**src/rtl/cpu_types_pkg.sv**
```systemverilog
// Shared CPU datapath types: word width, word_t and the memory arbiter state encoding.
package cpu_types_pkg;

  localparam int WORD_W = 32;

  typedef logic [WORD_W-1:0] word_t;

  // Arbiter states: idle, instruction fetch, data read, data write.
  typedef enum logic [1:0] {
    IDLE = 2'd0,
    IACC = 2'd1,
    DRD  = 2'd2,
    DWR  = 2'd3
  } arb_state_t;

  // True while the arbiter owns the RAM on behalf of the data side.
  function automatic logic is_data_state(arb_state_t s);
    return (s == DRD) || (s == DWR);
  endfunction

endpackage

```
**src/rtl/arb_timeout_ctr.sv**
```systemverilog
// Counts access cycles without RAM completion and flags the cycle on which the
// access must be abandoned (the LIMIT-th consecutive waiting cycle).
module arb_timeout_ctr #(
  parameter int LIMIT = 64
) (
  input  logic CLK,
  input  logic nRST,
  input  logic clr,
  input  logic en,
  output logic expire
);

  localparam int            CW   = (LIMIT > 1) ? $clog2(LIMIT) : 1;
  localparam logic [CW-1:0] LAST = CW'(LIMIT - 1);

  logic [CW-1:0] tcnt;

  assign expire = en && (tcnt == LAST);

  // Wait-cycle counter: restarts whenever the access ends or is abandoned.
  always_ff @(posedge CLK) begin
    // NOTE: non-blocking assignments so every register samples pre-edge values.
    if (!nRST) begin
      tcnt <= '0;
    end else if (clr || expire) begin
      tcnt <= '0;
    end else if (en) begin
      tcnt <= tcnt + CW'(1);
    end
  end

endmodule

```
**src/rtl/mem_arbiter.sv**
```systemverilog
// Shares one single-ported RAM between instruction fetch and data access.
// Data wins arbitration unless it has already taken MAX_DSTREAK grants in a
// row while a fetch waits; a RAM that never answers is abandoned after TIMEOUT
// cycles and latches mem_err.
module mem_arbiter
  import cpu_types_pkg::*;
#(
  parameter int MAX_DSTREAK = 4,
  parameter int TIMEOUT     = 64
) (
  input  logic  CLK,
  input  logic  nRST,
  input  logic  iREN,
  input  word_t iaddr,
  input  logic  dREN,
  input  logic  dWEN,
  input  word_t daddr,
  input  word_t dstore,
  input  logic  ram_ready,
  input  word_t ramload,
  output logic  ramREN,
  output logic  ramWEN,
  output word_t ramaddr,
  output word_t ramstore,
  output logic  ihit,
  output word_t iload,
  output logic  dhit,
  output word_t dload,
  output logic  mem_err
);

  localparam int            SW         = $clog2(MAX_DSTREAK + 1);
  localparam logic [SW-1:0] STREAK_MAX = SW'(MAX_DSTREAK);

  arb_state_t    state;
  logic [SW-1:0] dstreak;
  word_t         addr_q;
  word_t         store_q;

  logic in_access;
  logic grant_d;
  logic grant_i;
  logic tmo_clr;
  logic tmo_en;
  logic tmo_expire;

  // Arbitration and timeout control, evaluated every cycle and applied at the edge.
  always_comb begin
    // NOTE: every signal gets a default first so no path leaves it unassigned (no latch).
    grant_d   = 1'b0;
    grant_i   = 1'b0;
    in_access = (state != IDLE);
    tmo_en    = 1'b0;
    tmo_clr   = 1'b1;
    if (state == IDLE) begin
      grant_d = (dREN || dWEN) && !(iREN && (dstreak == STREAK_MAX));
      grant_i = !grant_d && iREN;
    end else begin
      tmo_en  = !ram_ready;
      tmo_clr = ram_ready;
    end
  end

  arb_timeout_ctr #(
    .LIMIT (TIMEOUT)
  ) u_timeout (
    .CLK    (CLK),
    .nRST   (nRST),
    .clr    (tmo_clr),
    .en     (tmo_en),
    .expire (tmo_expire)
  );

  // Arbiter FSM: grant, hold the latched request, return on completion or timeout.
  always_ff @(posedge CLK) begin
    if (!nRST) begin
      state   <= IDLE;
      dstreak <= '0;
      mem_err <= 1'b0;
      addr_q  <= '0;
      store_q <= '0;
    end else begin
      case (state)
        IDLE: begin
          if (grant_d) begin
            // A simultaneous read+write request is illegal; serve it as a write.
            state   <= dWEN ? DWR : DRD;
            addr_q  <= daddr;
            store_q <= dstore;
            if (iREN) begin
              dstreak <= (dstreak == STREAK_MAX) ? dstreak : dstreak + SW'(1);
            end else begin
              dstreak <= '0;
            end
            if (dREN && dWEN) begin
              mem_err <= 1'b1;
            end
          end else if (grant_i) begin
            state   <= IACC;
            addr_q  <= iaddr;
            dstreak <= '0;
          end
        end
        default: begin
          if (ram_ready) begin
            state <= IDLE;
          end else if (tmo_expire) begin
            state   <= IDLE;
            mem_err <= 1'b1;
          end
        end
      endcase
    end
  end

  // RAM control follows the registered state; address/data come only from the latches.
  assign ramREN   = (state == IACC) || (state == DRD);
  assign ramWEN   = (state == DWR);
  assign ramaddr  = in_access ? addr_q : '0;
  assign ramstore = ramWEN ? store_q : '0;

  // Completion pulses last exactly the cycle the RAM reports ready.
  assign ihit  = (state == IACC) && ram_ready;
  assign dhit  = is_data_state(state) && ram_ready;
  assign iload = ihit ? ramload : '0;
  assign dload = ((state == DRD) && ram_ready) ? ramload : '0;

endmodule

```
**config.mk**
```make
export PLATFORM = asap7
export DESIGN_NAME = mem_arbiter
export DESIGN_NICKNAME = d
export VERILOG_FILES = /design/src/rtl/cpu_types_pkg.sv /design/src/rtl/arb_timeout_ctr.sv /design/src/rtl/mem_arbiter.sv
export SDC_FILE = /design/constraint.sdc
export NUM_CORES = 1
export LEC_CHECK = 0
export ABC_CLOCK_PERIOD_IN_PS = 490
export BUFFER_PORTS_ARGS = -buffer_cell BUFx2_ASAP7_75t_R
export CAP_MARGIN = 0
export CORE_UTILIZATION = 45
export CORNER = WC
export CTS_CLUSTER_SIZE = 30
export DETAILED_ROUTE_END_ITERATION = 6
export GPL_ROUTABILITY_DRIVEN = 1
export PLACE_DENSITY = 0.74
export SETUP_SLACK_MARGIN = 5.0
export SYNTH_ARGS = -nofsm -noshare
export SYNTH_HDL_FRONTEND = slang
export SYNTH_SLANG_ARGS = --single-unit
```
**constraint.sdc**
```tcl
# times in ps, capacitances in fF
create_clock -name CLK -period 490 [get_ports CLK]
set_input_delay 49 -clock CLK [delete_from_list [all_inputs] [get_ports CLK]]
set_output_delay 49 -clock CLK [all_outputs]
set_load 10 [all_outputs]
```
==> flow_metrics.py, run 1 <==
metrics = {
    "power": {
        "p_leak_nw": 1340,
        "p_sw_frac": 0.411,
        "power_density_nw_per_um2": 6000,
        "p_int_uw": 324,
        "combPwrFrac": 0.476,
        "peakVddDrop_uv": 1620,
        "p_switching_uw": 227,
        "clkPwrFrac": 0.160,
        "pwr-share-seq": 0.364,
        "finalPower_uw": 552,
    },
    "yosys": {
        "yosys_register_bits": 76,
        "synth_warnings": 1,
        "yosys-top-cells-count": "AND2x2 (102), NOR2x1 (96), DFFHQNx1 (76), INVx1 (73), OA211x2 (66)",
        "syn_area_per_cell_um2": 0.111,
        "syn_inst": 661,
        "synthFlopType": "DFFHQNx1",
        "synth_seq_area_share": 0.303,
        "synth_nets": 795,
        "synthTopCellsByArea": "DFFHQNx1 (30%), AND2x2 (12%), NOR2x1 (11%)",
        "yosysTopAreaCell": "DFFHQNx1",
        "synth_top_area_frac": 0.303,
        "netlist_area_um2": 73.2,
        "ys_types": 23,
        "yosysMostFrequentCell": "AND2x2",
        "async_flop_share": 0,
    },
    "route": {
        "drtAntennaViolNets": 0,
        "wirelength_um": 1690,
        "drt_iter0_markers": 143,
        "avgRoutedWirePerCell_um": 1.74,
        "viasPerCell": 5.92,
        "vias": 5751,
        "drcViolationCount": 0,
        "first_pass_iters": 4,
    },
    "critical_path": {
        "cp.required_ps": 441,
        "endpoint_kind": "output port",
        "slowest_delay_ps": 96,
        "crit_type": "reg -> out",
        "critPathTopFamily": "buffers and inverters",
        "cp_max_fo": 33,
        "path_cells": "BUFx3 -> AND3x1 -> BUFx5 -> AND2x2 -> BUFx2",
        "cp.arrival_ps": 419,
        "start_kind": "flip-flop",
        "critPathSlowestCell": "DFFHQNx1",
        "cp.buffers_inverters": 3,
    },
    "sta": {
        "fin_ws_ps": 21.9,
        "worst_pin_slew_ps": 175,
        "finClkSkew_ps": 5.47,
        "setup_tns_ps": 0,
        "rsz0062_at_grt": "no",
        "fin_crit_sh": 0.955,
        "final.min_clock_period_ps": 468,
        "hold_viol": 0,
        "relSlewSlack": 0.453,
        "hold-worst-slack_ps": 19.6,
        "maxSlewViolCount": 0,
        "setup_viol": 0,
        "fmax_mhz": 2140,
    },
    "floorplan": {
        "die_w_um": 14.8,
        "die_area_um2": 218,
        "io_pins": 267,
        "core-area_um2": 158,
        "die_y_um": 14.8,
        "row_count": 46,
        "start_util": 0.464,
    },
    "clocking": {
        "cts-buffers-inserted": 9,
        "worstSkewPairLatency_ps": 92,
        "clockBufferDepth": 2,
        "clk_pin_slew_worst_paths_ps": 38,
        "htree_levels": 3,
        "clkSinkCount": 76,
        "cts_tree": "done",
        "cts-root-buf": "BUFx4",
    },
    "place": {
        "placed_cell_area_um2": 86.2,
        "post-place-ws_ps": 68.6,
        "port_buffers": 266,
        "place_congestion": 0.570,
        "dpl.hpwl_um": 1240,
    },
    "grt": {
        "grt_max_degree": 50,
        "grt_pass1_vias": 5831,
        "grt_pass1_wl_um": 2610,
        "grt.total_usage": 0.0932,
        "overflow": 0,
    },
    "cells_and_area": {
        "drive_above_1_share": 0.614,
        "nets": 1008,
        "syn_to_final_growth_pct": 25.6,
        "nFillCells": 894,
        "regArea_um2": 22.2,
        "final_cell_area_um2": 91.9,
        "multi_input_area_um2": 37.8,
        "n_antenna_cell": 0,
    },
    "outcome": {
        "status": "finished, final reports clean",
    },
    "min_path": {
        "hp-class": "in -> reg",
    },
    "job": {
        "drv_cap": 0,
    },
}
[layout make-up]
cell class | instances | area share
Clock buffer | 9 | 0.00999
Clock inverter | 7 | 0.00682
Inverter | 73 | 0.0347
Multi-Input combinational cell | 400 | 0.411
Sequential cell | 76 | 0.241
Tap cell | 92 | 0.0292
Timing Repair Buffer | 314 | 0.268
[kinds of logic after synthesis]
logic type | count (synthesis) | share of synthesized area
AOI/OAI and AO/OA | 110 | 0.163
and+or+nand+nor | 286 | 0.344
DFF | 76 | 0.303
buffers and inverters | 185 | 0.182
xor gates and xnor gates | 4 | 0.00876
[what timing repair did]
item | in CTS | in global routing
resized for setup | 3 | 94
endpoints found under the hold margin | 32 | 0
setup endpoints to repair | 86 | 152
setup buffers | 6 | 0
hold buffers | 32 | 0
[worst reg2reg max path: stages (launching register included)]
cell and delay (ps):
DFFHQNx1 97, BUFx2 42, AND2x6 68, NAND2x1 51
BUFx2 86, AO21x1 50, OA211x2 37
[path summary, 6_finish.rpt]
path                startpoint           endpoint  slack [ps]  cells past startpoint
max                   state[1]          iload[27]          22                      5
max reg2reg           state[1]         addr_q[23]          40                      6
min                       dREN            mem_err          20                      3
min reg2reg  u_timeout.tcnt[5]  u_timeout.tcnt[5]         101                      2
[state kept, by name (all words and copies together), names as in the netlist]
signal	count
mem_err	1
dstreak	3
state	2
u_timeout.tcnt	6
addr_q	32
store_q	32
[layer usage]
metal	vias to the layer above	share of wire	routed length [um]	GRT usage
M6	0	0	0	0
M2	2784	0.36	601	0.185
M5	0	0.089	150	0.0558
M3	374	0.43	723	0.169
M4	159	0.13	211	0.0508
M7	-	0	0	0
M1	2434	-	-	-
[stage by stage]
stage	util	instances
2_1_floorplan	-	661
3_3_place_gp	0.547	918
3_5_place_dp	0.547	918
4_1_cts	0.574	971
5_1_grt	0.583	971
6_report	0.583	971
[power groups by stage]
stage	registers [mW]	clock network [mW]	logic, mW
6_report	0.201	0.0880	0.263
5_1_grt	0.202	0.0943	0.274
4_1_cts	0.201	0.0895	0.260
3_5_place_dp	0.207	0	0.254
3_3_place_gp	0.207	0	0.253
2_1_floorplan	0.205	0	0.248
[layout by cell type (no fill, tap or decap), types with 7 or more instances in the layout]
cell / n
DFFHQNx1: 76
AND2x2: 102
AND3x1: 7
BUFx2: 215
NAND2x1: 36
AO21x1: 34
INVx1: 73
NOR2x1: 96
OR2x2: 34
BUFx4: 9
BUFx3: 92
OA211x2: 66
Note: power is estimated with default switching activity, not from simulation.
==> run 2, diff against run 1 <==
- ABC_CLOCK_PERIOD_IN_PS: 490 -> 385
- BUFFER_PORTS_ARGS: -buffer_cell BUFx2_ASAP7_75t_R -> not set
- DONT_BUFFER_PORTS: not set -> 1
- PLACE_DENSITY: 0.74 -> 0.61
- clock period: 490 -> 385 ps (I/O delays scaled with it)
==> run 2 against run 1 <==
  * Global-route usage rose by 0.96 points
  * The flow now finishes with violations (setup timing)
  * Highest routed layer unchanged
  * Count of clock-buffer cells in the layout grew 5
  * Cell count down 7.7%
  * Largest power group unchanged
  * Clock skew rose by 0.38 ps
  * Setup slack got worse by 72 ps
  * Critical endpoint is now ramstore[3]
  * Design area rose by 16%
==> flow_metrics.py, run 2 (same netlist as run 1, synthesis figures left out) <==
metrics = {
    "place": {
        "dpl.hpwl_um": 1170,
        "port_buffers": 0,
        "place_congestion": 0.581,
        "post-place-ws_ps": 4.28,
        "placed_cell_area_um2": 74.8,
        "placed_cells": 724,
    },
    "critical_path": {
        "crit_type": "reg -> out",
        "critPathSlowestCell": "DFFHQNx1",
        "cp.required_ps": 347,
        "cp.arrival_ps": 396,
        "start_kind": "flip-flop",
        "crit_top_cell": "BUFx6f",
        "endpoint_kind": "output port",
        "cp_max_fo": 7,
        "reg2reg_slack_ps": -35,
        "slowest_delay_ps": 92,
        "path_cells": "BUFx6f -> BUFx6f -> OR2x6 -> BUFx12f -> NOR2x2 -> BUFx6f",
    },
    "clocking": {
        "cts_tree": "done",
        "clk_pin_slew_worst_paths_ps": 34,
        "cts-buffers-inserted": 9,
        "worstSkewPairLatency_ps": 92,
        "cts-root-buf": "BUFx4",
        "clockBufferDepth": 2,
        "htree_levels": 3,
        "clkSinkCount": 76,
    },
    "power": {
        "p_switching_uw": 332,
        "power_density_nw_per_um2": 8010,
        "p_leak_nw": 1830,
        "p_sw_frac": 0.390,
        "combPwrFrac": 0.559,
        "peakVddDrop_uv": 2470,
        "p_int_uw": 518,
        "clkPwrFrac": 0.129,
        "finalPower_uw": 851,
        "pwr-share-seq": 0.312,
    },
    "sta": {
        "fin_crit_sh": 1.13,
        "fmax_mhz": 2300,
        "setup_tns_ps": -6044,
        "final.min_clock_period_ps": 435,
        "hold-worst-slack_ps": 7.24,
        "worst_pin_slew_ps": 170,
        "maxSlewViolCount": 0,
        "finClkSkew_ps": 5.85,
        "hold_viol": 0,
        "rsz0062_at_grt": "yes",
        "setup_viol": 200,
        "fin_ws_ps": -49.7,
        "relSlewSlack": 0.470,
    },
    "cells_and_area": {
        "nets": 934,
        "mostFrequentLayoutCells": "BUFx2 (113), BUFx6f (85), NOR2x2 (78), DFFHQNx1 (76), INVx1 (70)",
        "final_cell_area_um2": 106,
        "final_common_cell": "BUFx2",
        "nFillCells": 717,
        "finalNonFillerCells": 896,
        "reg_top3": "addr_q: 32 flops, store_q: 32 flops, u_timeout.tcnt: 6 flops",
        "syn_to_final_growth_pct": 45.3,
        "drive_above_1_share": 0.685,
        "finish.utilization": 0.675,
        "n_antenna_cell": 0,
    },
    "grt": {
        "overflow": 0,
        "grt_max_degree": 73,
        "grt_pass1_vias": 5865,
        "grt_pass1_wl_um": 2840,
        "grt.total_usage": 0.103,
    },
    "route": {
        "drtAntennaViolNets": 0,
        "drcViolationCount": 0,
        "avgRoutedWirePerCell_um": 2.28,
        "vias": 5958,
        "wirelength_um": 2050,
        "drt_iter0_markers": 102,
        "wl_m3_um": 986,
        "viasPerCell": 6.65,
        "wl_m2_um": 687,
        "m4_length_um": 232,
        "first_pass_iters": 4,
    },
    "outcome": {
        "violations": "setup timing",
        "status": "complete, but fails checks",
    },
    "floorplan": {
        "die_y_um": 14.8,
        "start_util": 0.464,
        "core-area_um2": 158,
        "die_w_um": 14.8,
        "die_area_um2": 218,
        "io_pins": 267,
        "row_count": 46,
    },
    "min_path": {
        "hp-class": "in -> reg",
    },
    "job": {
        "drv_cap": 0,
    },
}
## run 2: cell count changes in the layout (fill, tap and decap cells not counted), sizes merged
cell,delta
BUF,-70
INV,-6
OA31,+1
## run 2: power groups by stage
stage               Sequential, mW  Combinational [mW]  Clock, mW
floorplan                    0.261               0.319          0
global placement             0.262               0.300          0
detailed placement           0.263               0.302          0
CTS                          0.263               0.390      0.111
global route                 0.267               0.491      0.117
finish                       0.266               0.476      0.110
## run 2: final timing paths
kind	from	endpoint	cells after the start
setup reg to reg	state[0]	addr_q[23]	9
hold / removal	iREN	dstreak[1]	3
setup / recovery	state[0]	ramstore[3]	6
hold reg to reg	u_timeout.tcnt[5]	u_timeout.tcnt[5]	2
## run 2: critical path, delay by kind of cell, from the launching register on
family | cells | cell delay (ps)
flip-flops | 1 | 92
buffers and inverters | 4 | 137
AND/OR/NAND/NOR | 2 | 68
## run 2: layer usage
metal | vias to the layer above | global-route usage | share of wire
M1 | 2288 | - | -
M2 | 3076 | 0.194 | 0.34
M3 | 430 | 0.204 | 0.48
M4 | 164 | 0.0569 | 0.11
M5 | 0 | 0.0490 | 0.068
M6 | 0 | 0 | 0
M7 | - | 0 | 0
## run 2: cell type report
cell class | count | area, um2 | share of cell area
Clock buffer | 14 | 1.41 | 0.0133
Clock inverter | 1 | 0.0729 | 0.000686
Inverter | 73 | 3.27 | 0.0307
Multi-Input combinational cell | 401 | 46.8 | 0.440
Sequential cell | 76 | 22.2 | 0.208
Tap cell | 92 | 2.68 | 0.0252
Timing Repair Buffer | 239 | 29.9 | 0.282
## run 2: repair_timing
action	CTS	global route
gates cloned	12	17
hold buffers	101	2
setup endpoints to repair	131	207
setup buffers	7	18
pin swaps	48	101
hold endpoints to repair	72	1
==> run 3, diff against run 2 <==
- SKIP_LAST_GASP: not set -> 1
==> run 3 against run 2 <==
  * The run still ends with setup timing unresolved
  * Design area is 0.56% lower
  * First-iteration DRC count is 19% lower
  * Sequential power hardly changed
  * Critical path depth stayed put
  * Core utilization is 0.38 points lower
  * Clock power hardly changed
  * Non-clock buffer count is 5 lower
  * Sequential share of layout area is 0.12 points higher
  * Critical endpoint is now ramstore[7]
  * Largest cell class unchanged
  * Highest routed layer unchanged
==> flow_metrics.py, run 3 (same netlist as run 1, synthesis figures left out) <==
metrics = {
    "cells_and_area": {
        "drive_above_1_share": 0.677,
        "finish.utilization": 0.671,
        "multi_input_area_um2": 46.3,
        "mostFrequentLayoutCells": "BUFx2 (110), BUFx6f (85), DFFHQNx1 (76), NOR2x2 (73), INVx1 (71)",
        "syn_to_final_growth_pct": 44.4,
        "final_cell_area_um2": 106,
        "nFillCells": 723,
        "reg_top3": "addr_q: 32 flops, store_q: 32 flops, u_timeout.tcnt: 6 flops",
        "nets": 928,
        "final_common_cell": "BUFx2",
        "regArea_um2": 22.2,
        "n_antenna_cell": 0,
    },
    "power": {
        "peakVddDrop_uv": 2490,
        "finalPower_uw": 848,
        "power_density_nw_per_um2": 8020,
        "p_leak_nw": 1830,
    },
    "clocking": {
        "cts-buffers-inserted": 9,
        "worstSkewPairLatency_ps": 92,
        "cts_tree": "done",
        "clk_pin_slew_worst_paths_ps": 32,
        "cts-root-buf": "BUFx4",
        "clkSinkCount": 76,
        "clockBufferDepth": 2,
        "htree_levels": 3,
    },
    "sta": {
        "final.min_clock_period_ps": 434,
        "fmax_mhz": 2300,
        "setup_tns_ps": -6340,
        "maxSlewViolCount": 0,
        "rsz0062_at_grt": "yes",
        "setup_viol": 198,
        "worst_pin_slew_ps": 170,
        "fin_ws_ps": -49.5,
        "relSlewSlack": 0.470,
        "fin_crit_sh": 1.13,
        "hold_viol": 0,
        "finClkSkew_ps": 5.65,
    },
    "place": {
        "place_congestion": 0.581,
        "placed_cell_area_um2": 74.8,
        "dpl.hpwl_um": 1170,
        "port_buffers": 0,
    },
    "route": {
        "wirelength_um": 2040,
        "drt_iter0_markers": 83,
        "avgRoutedWirePerCell_um": 2.30,
        "drcViolationCount": 0,
        "vias": 5925,
        "drtAntennaViolNets": 0,
        "first_pass_iters": 4,
        "viasPerCell": 6.66,
    },
    "outcome": {
        "status": "complete, but fails checks",
        "violations": "setup timing",
    },
    "floorplan": {
        "start_util": 0.464,
        "row_count": 46,
        "die_area_um2": 218,
        "die_y_um": 14.8,
        "io_pins": 267,
        "core-area_um2": 158,
        "die_w_um": 14.8,
    },
    "critical_path": {
        "endpoint_kind": "output port",
        "cp_max_fo": 7,
        "cp.arrival_ps": 396,
        "cp.required_ps": 347,
        "start_kind": "flip-flop",
        "reg2regPathDepth": 8,
        "crit_type": "reg -> out",
    },
    "min_path": {
        "hold_path_depth": 3,
        "hp-class": "in -> reg",
    },
    "grt": {
        "grt_pass1_wl_um": 2830,
        "grt.total_usage": 0.102,
        "grt_pass1_vias": 5836,
        "overflow": 0,
        "grt_max_degree": 73,
    },
    "job": {
        "drv_cap": 0,
    },
}
run 3: routing by layer:
layer	global-route usage	routed length (um)
M7	0	0
M6	0	0
M5	0.0486	145
M4	0.0574	245
M3	0.206	983
M2	0.190	670
run 3: per-stage QoR:
step	worst slack, ps	std cells	hold WS [ps]
detailed placement	4.28	724	51.8
global placement	12.4	724	53.2
floorplan	-27.9	661	71.2
finish	-49.5	890	6.02
global route	-64.6	890	0.670
CTS	-58.4	859	0.881
run 3: area by class of cell:
type / count / share of cell area
inverters: 73 / 0.0308
clock buffers: 14 / 0.0134
clock inverters: 1 / 0.000689
multi-input cells: 400 / 0.438
well taps: 92 / 0.0254
flip-flops and latches: 76 / 0.210
repair buffers: 234 / 0.282
run 3: path summary, 6_finish.rpt:
check	from	slack, ps	end
worst max-delay path	state[0]	-49	ramstore[7]
worst min-delay path	dREN	6	mem_err
worst max register to register	state[0]	-34	addr_q[0]
worst min register to register	u_timeout.tcnt[5]	101	u_timeout.tcnt[5]
run 3: worst max-delay path, cell delays in order, from the launching register on:
cell      delay (ps)
DFFHQNx1          92
BUFx6f            38
BUFx6f            25
OR2x6             51
BUFx12f           39
NOR2x2            18
BUFx6f            36
run 3: power breakdown:
group	total (mW)	internal [mW]	switching (mW)	leakage, nW
clock network	0.110	0.0487	0.0609	23.5
registers	0.264	0.233	0.0316	214
logic	0.474	0.235	0.237	1590
run 3: timing repair:
item	4_1_cts	5_1_grt
setup buffers	7	14
endpoints found under the hold margin	72	1
hold buffers	101	1
pin swaps	37	70
setup endpoints to repair	131	207
cloned	12	16
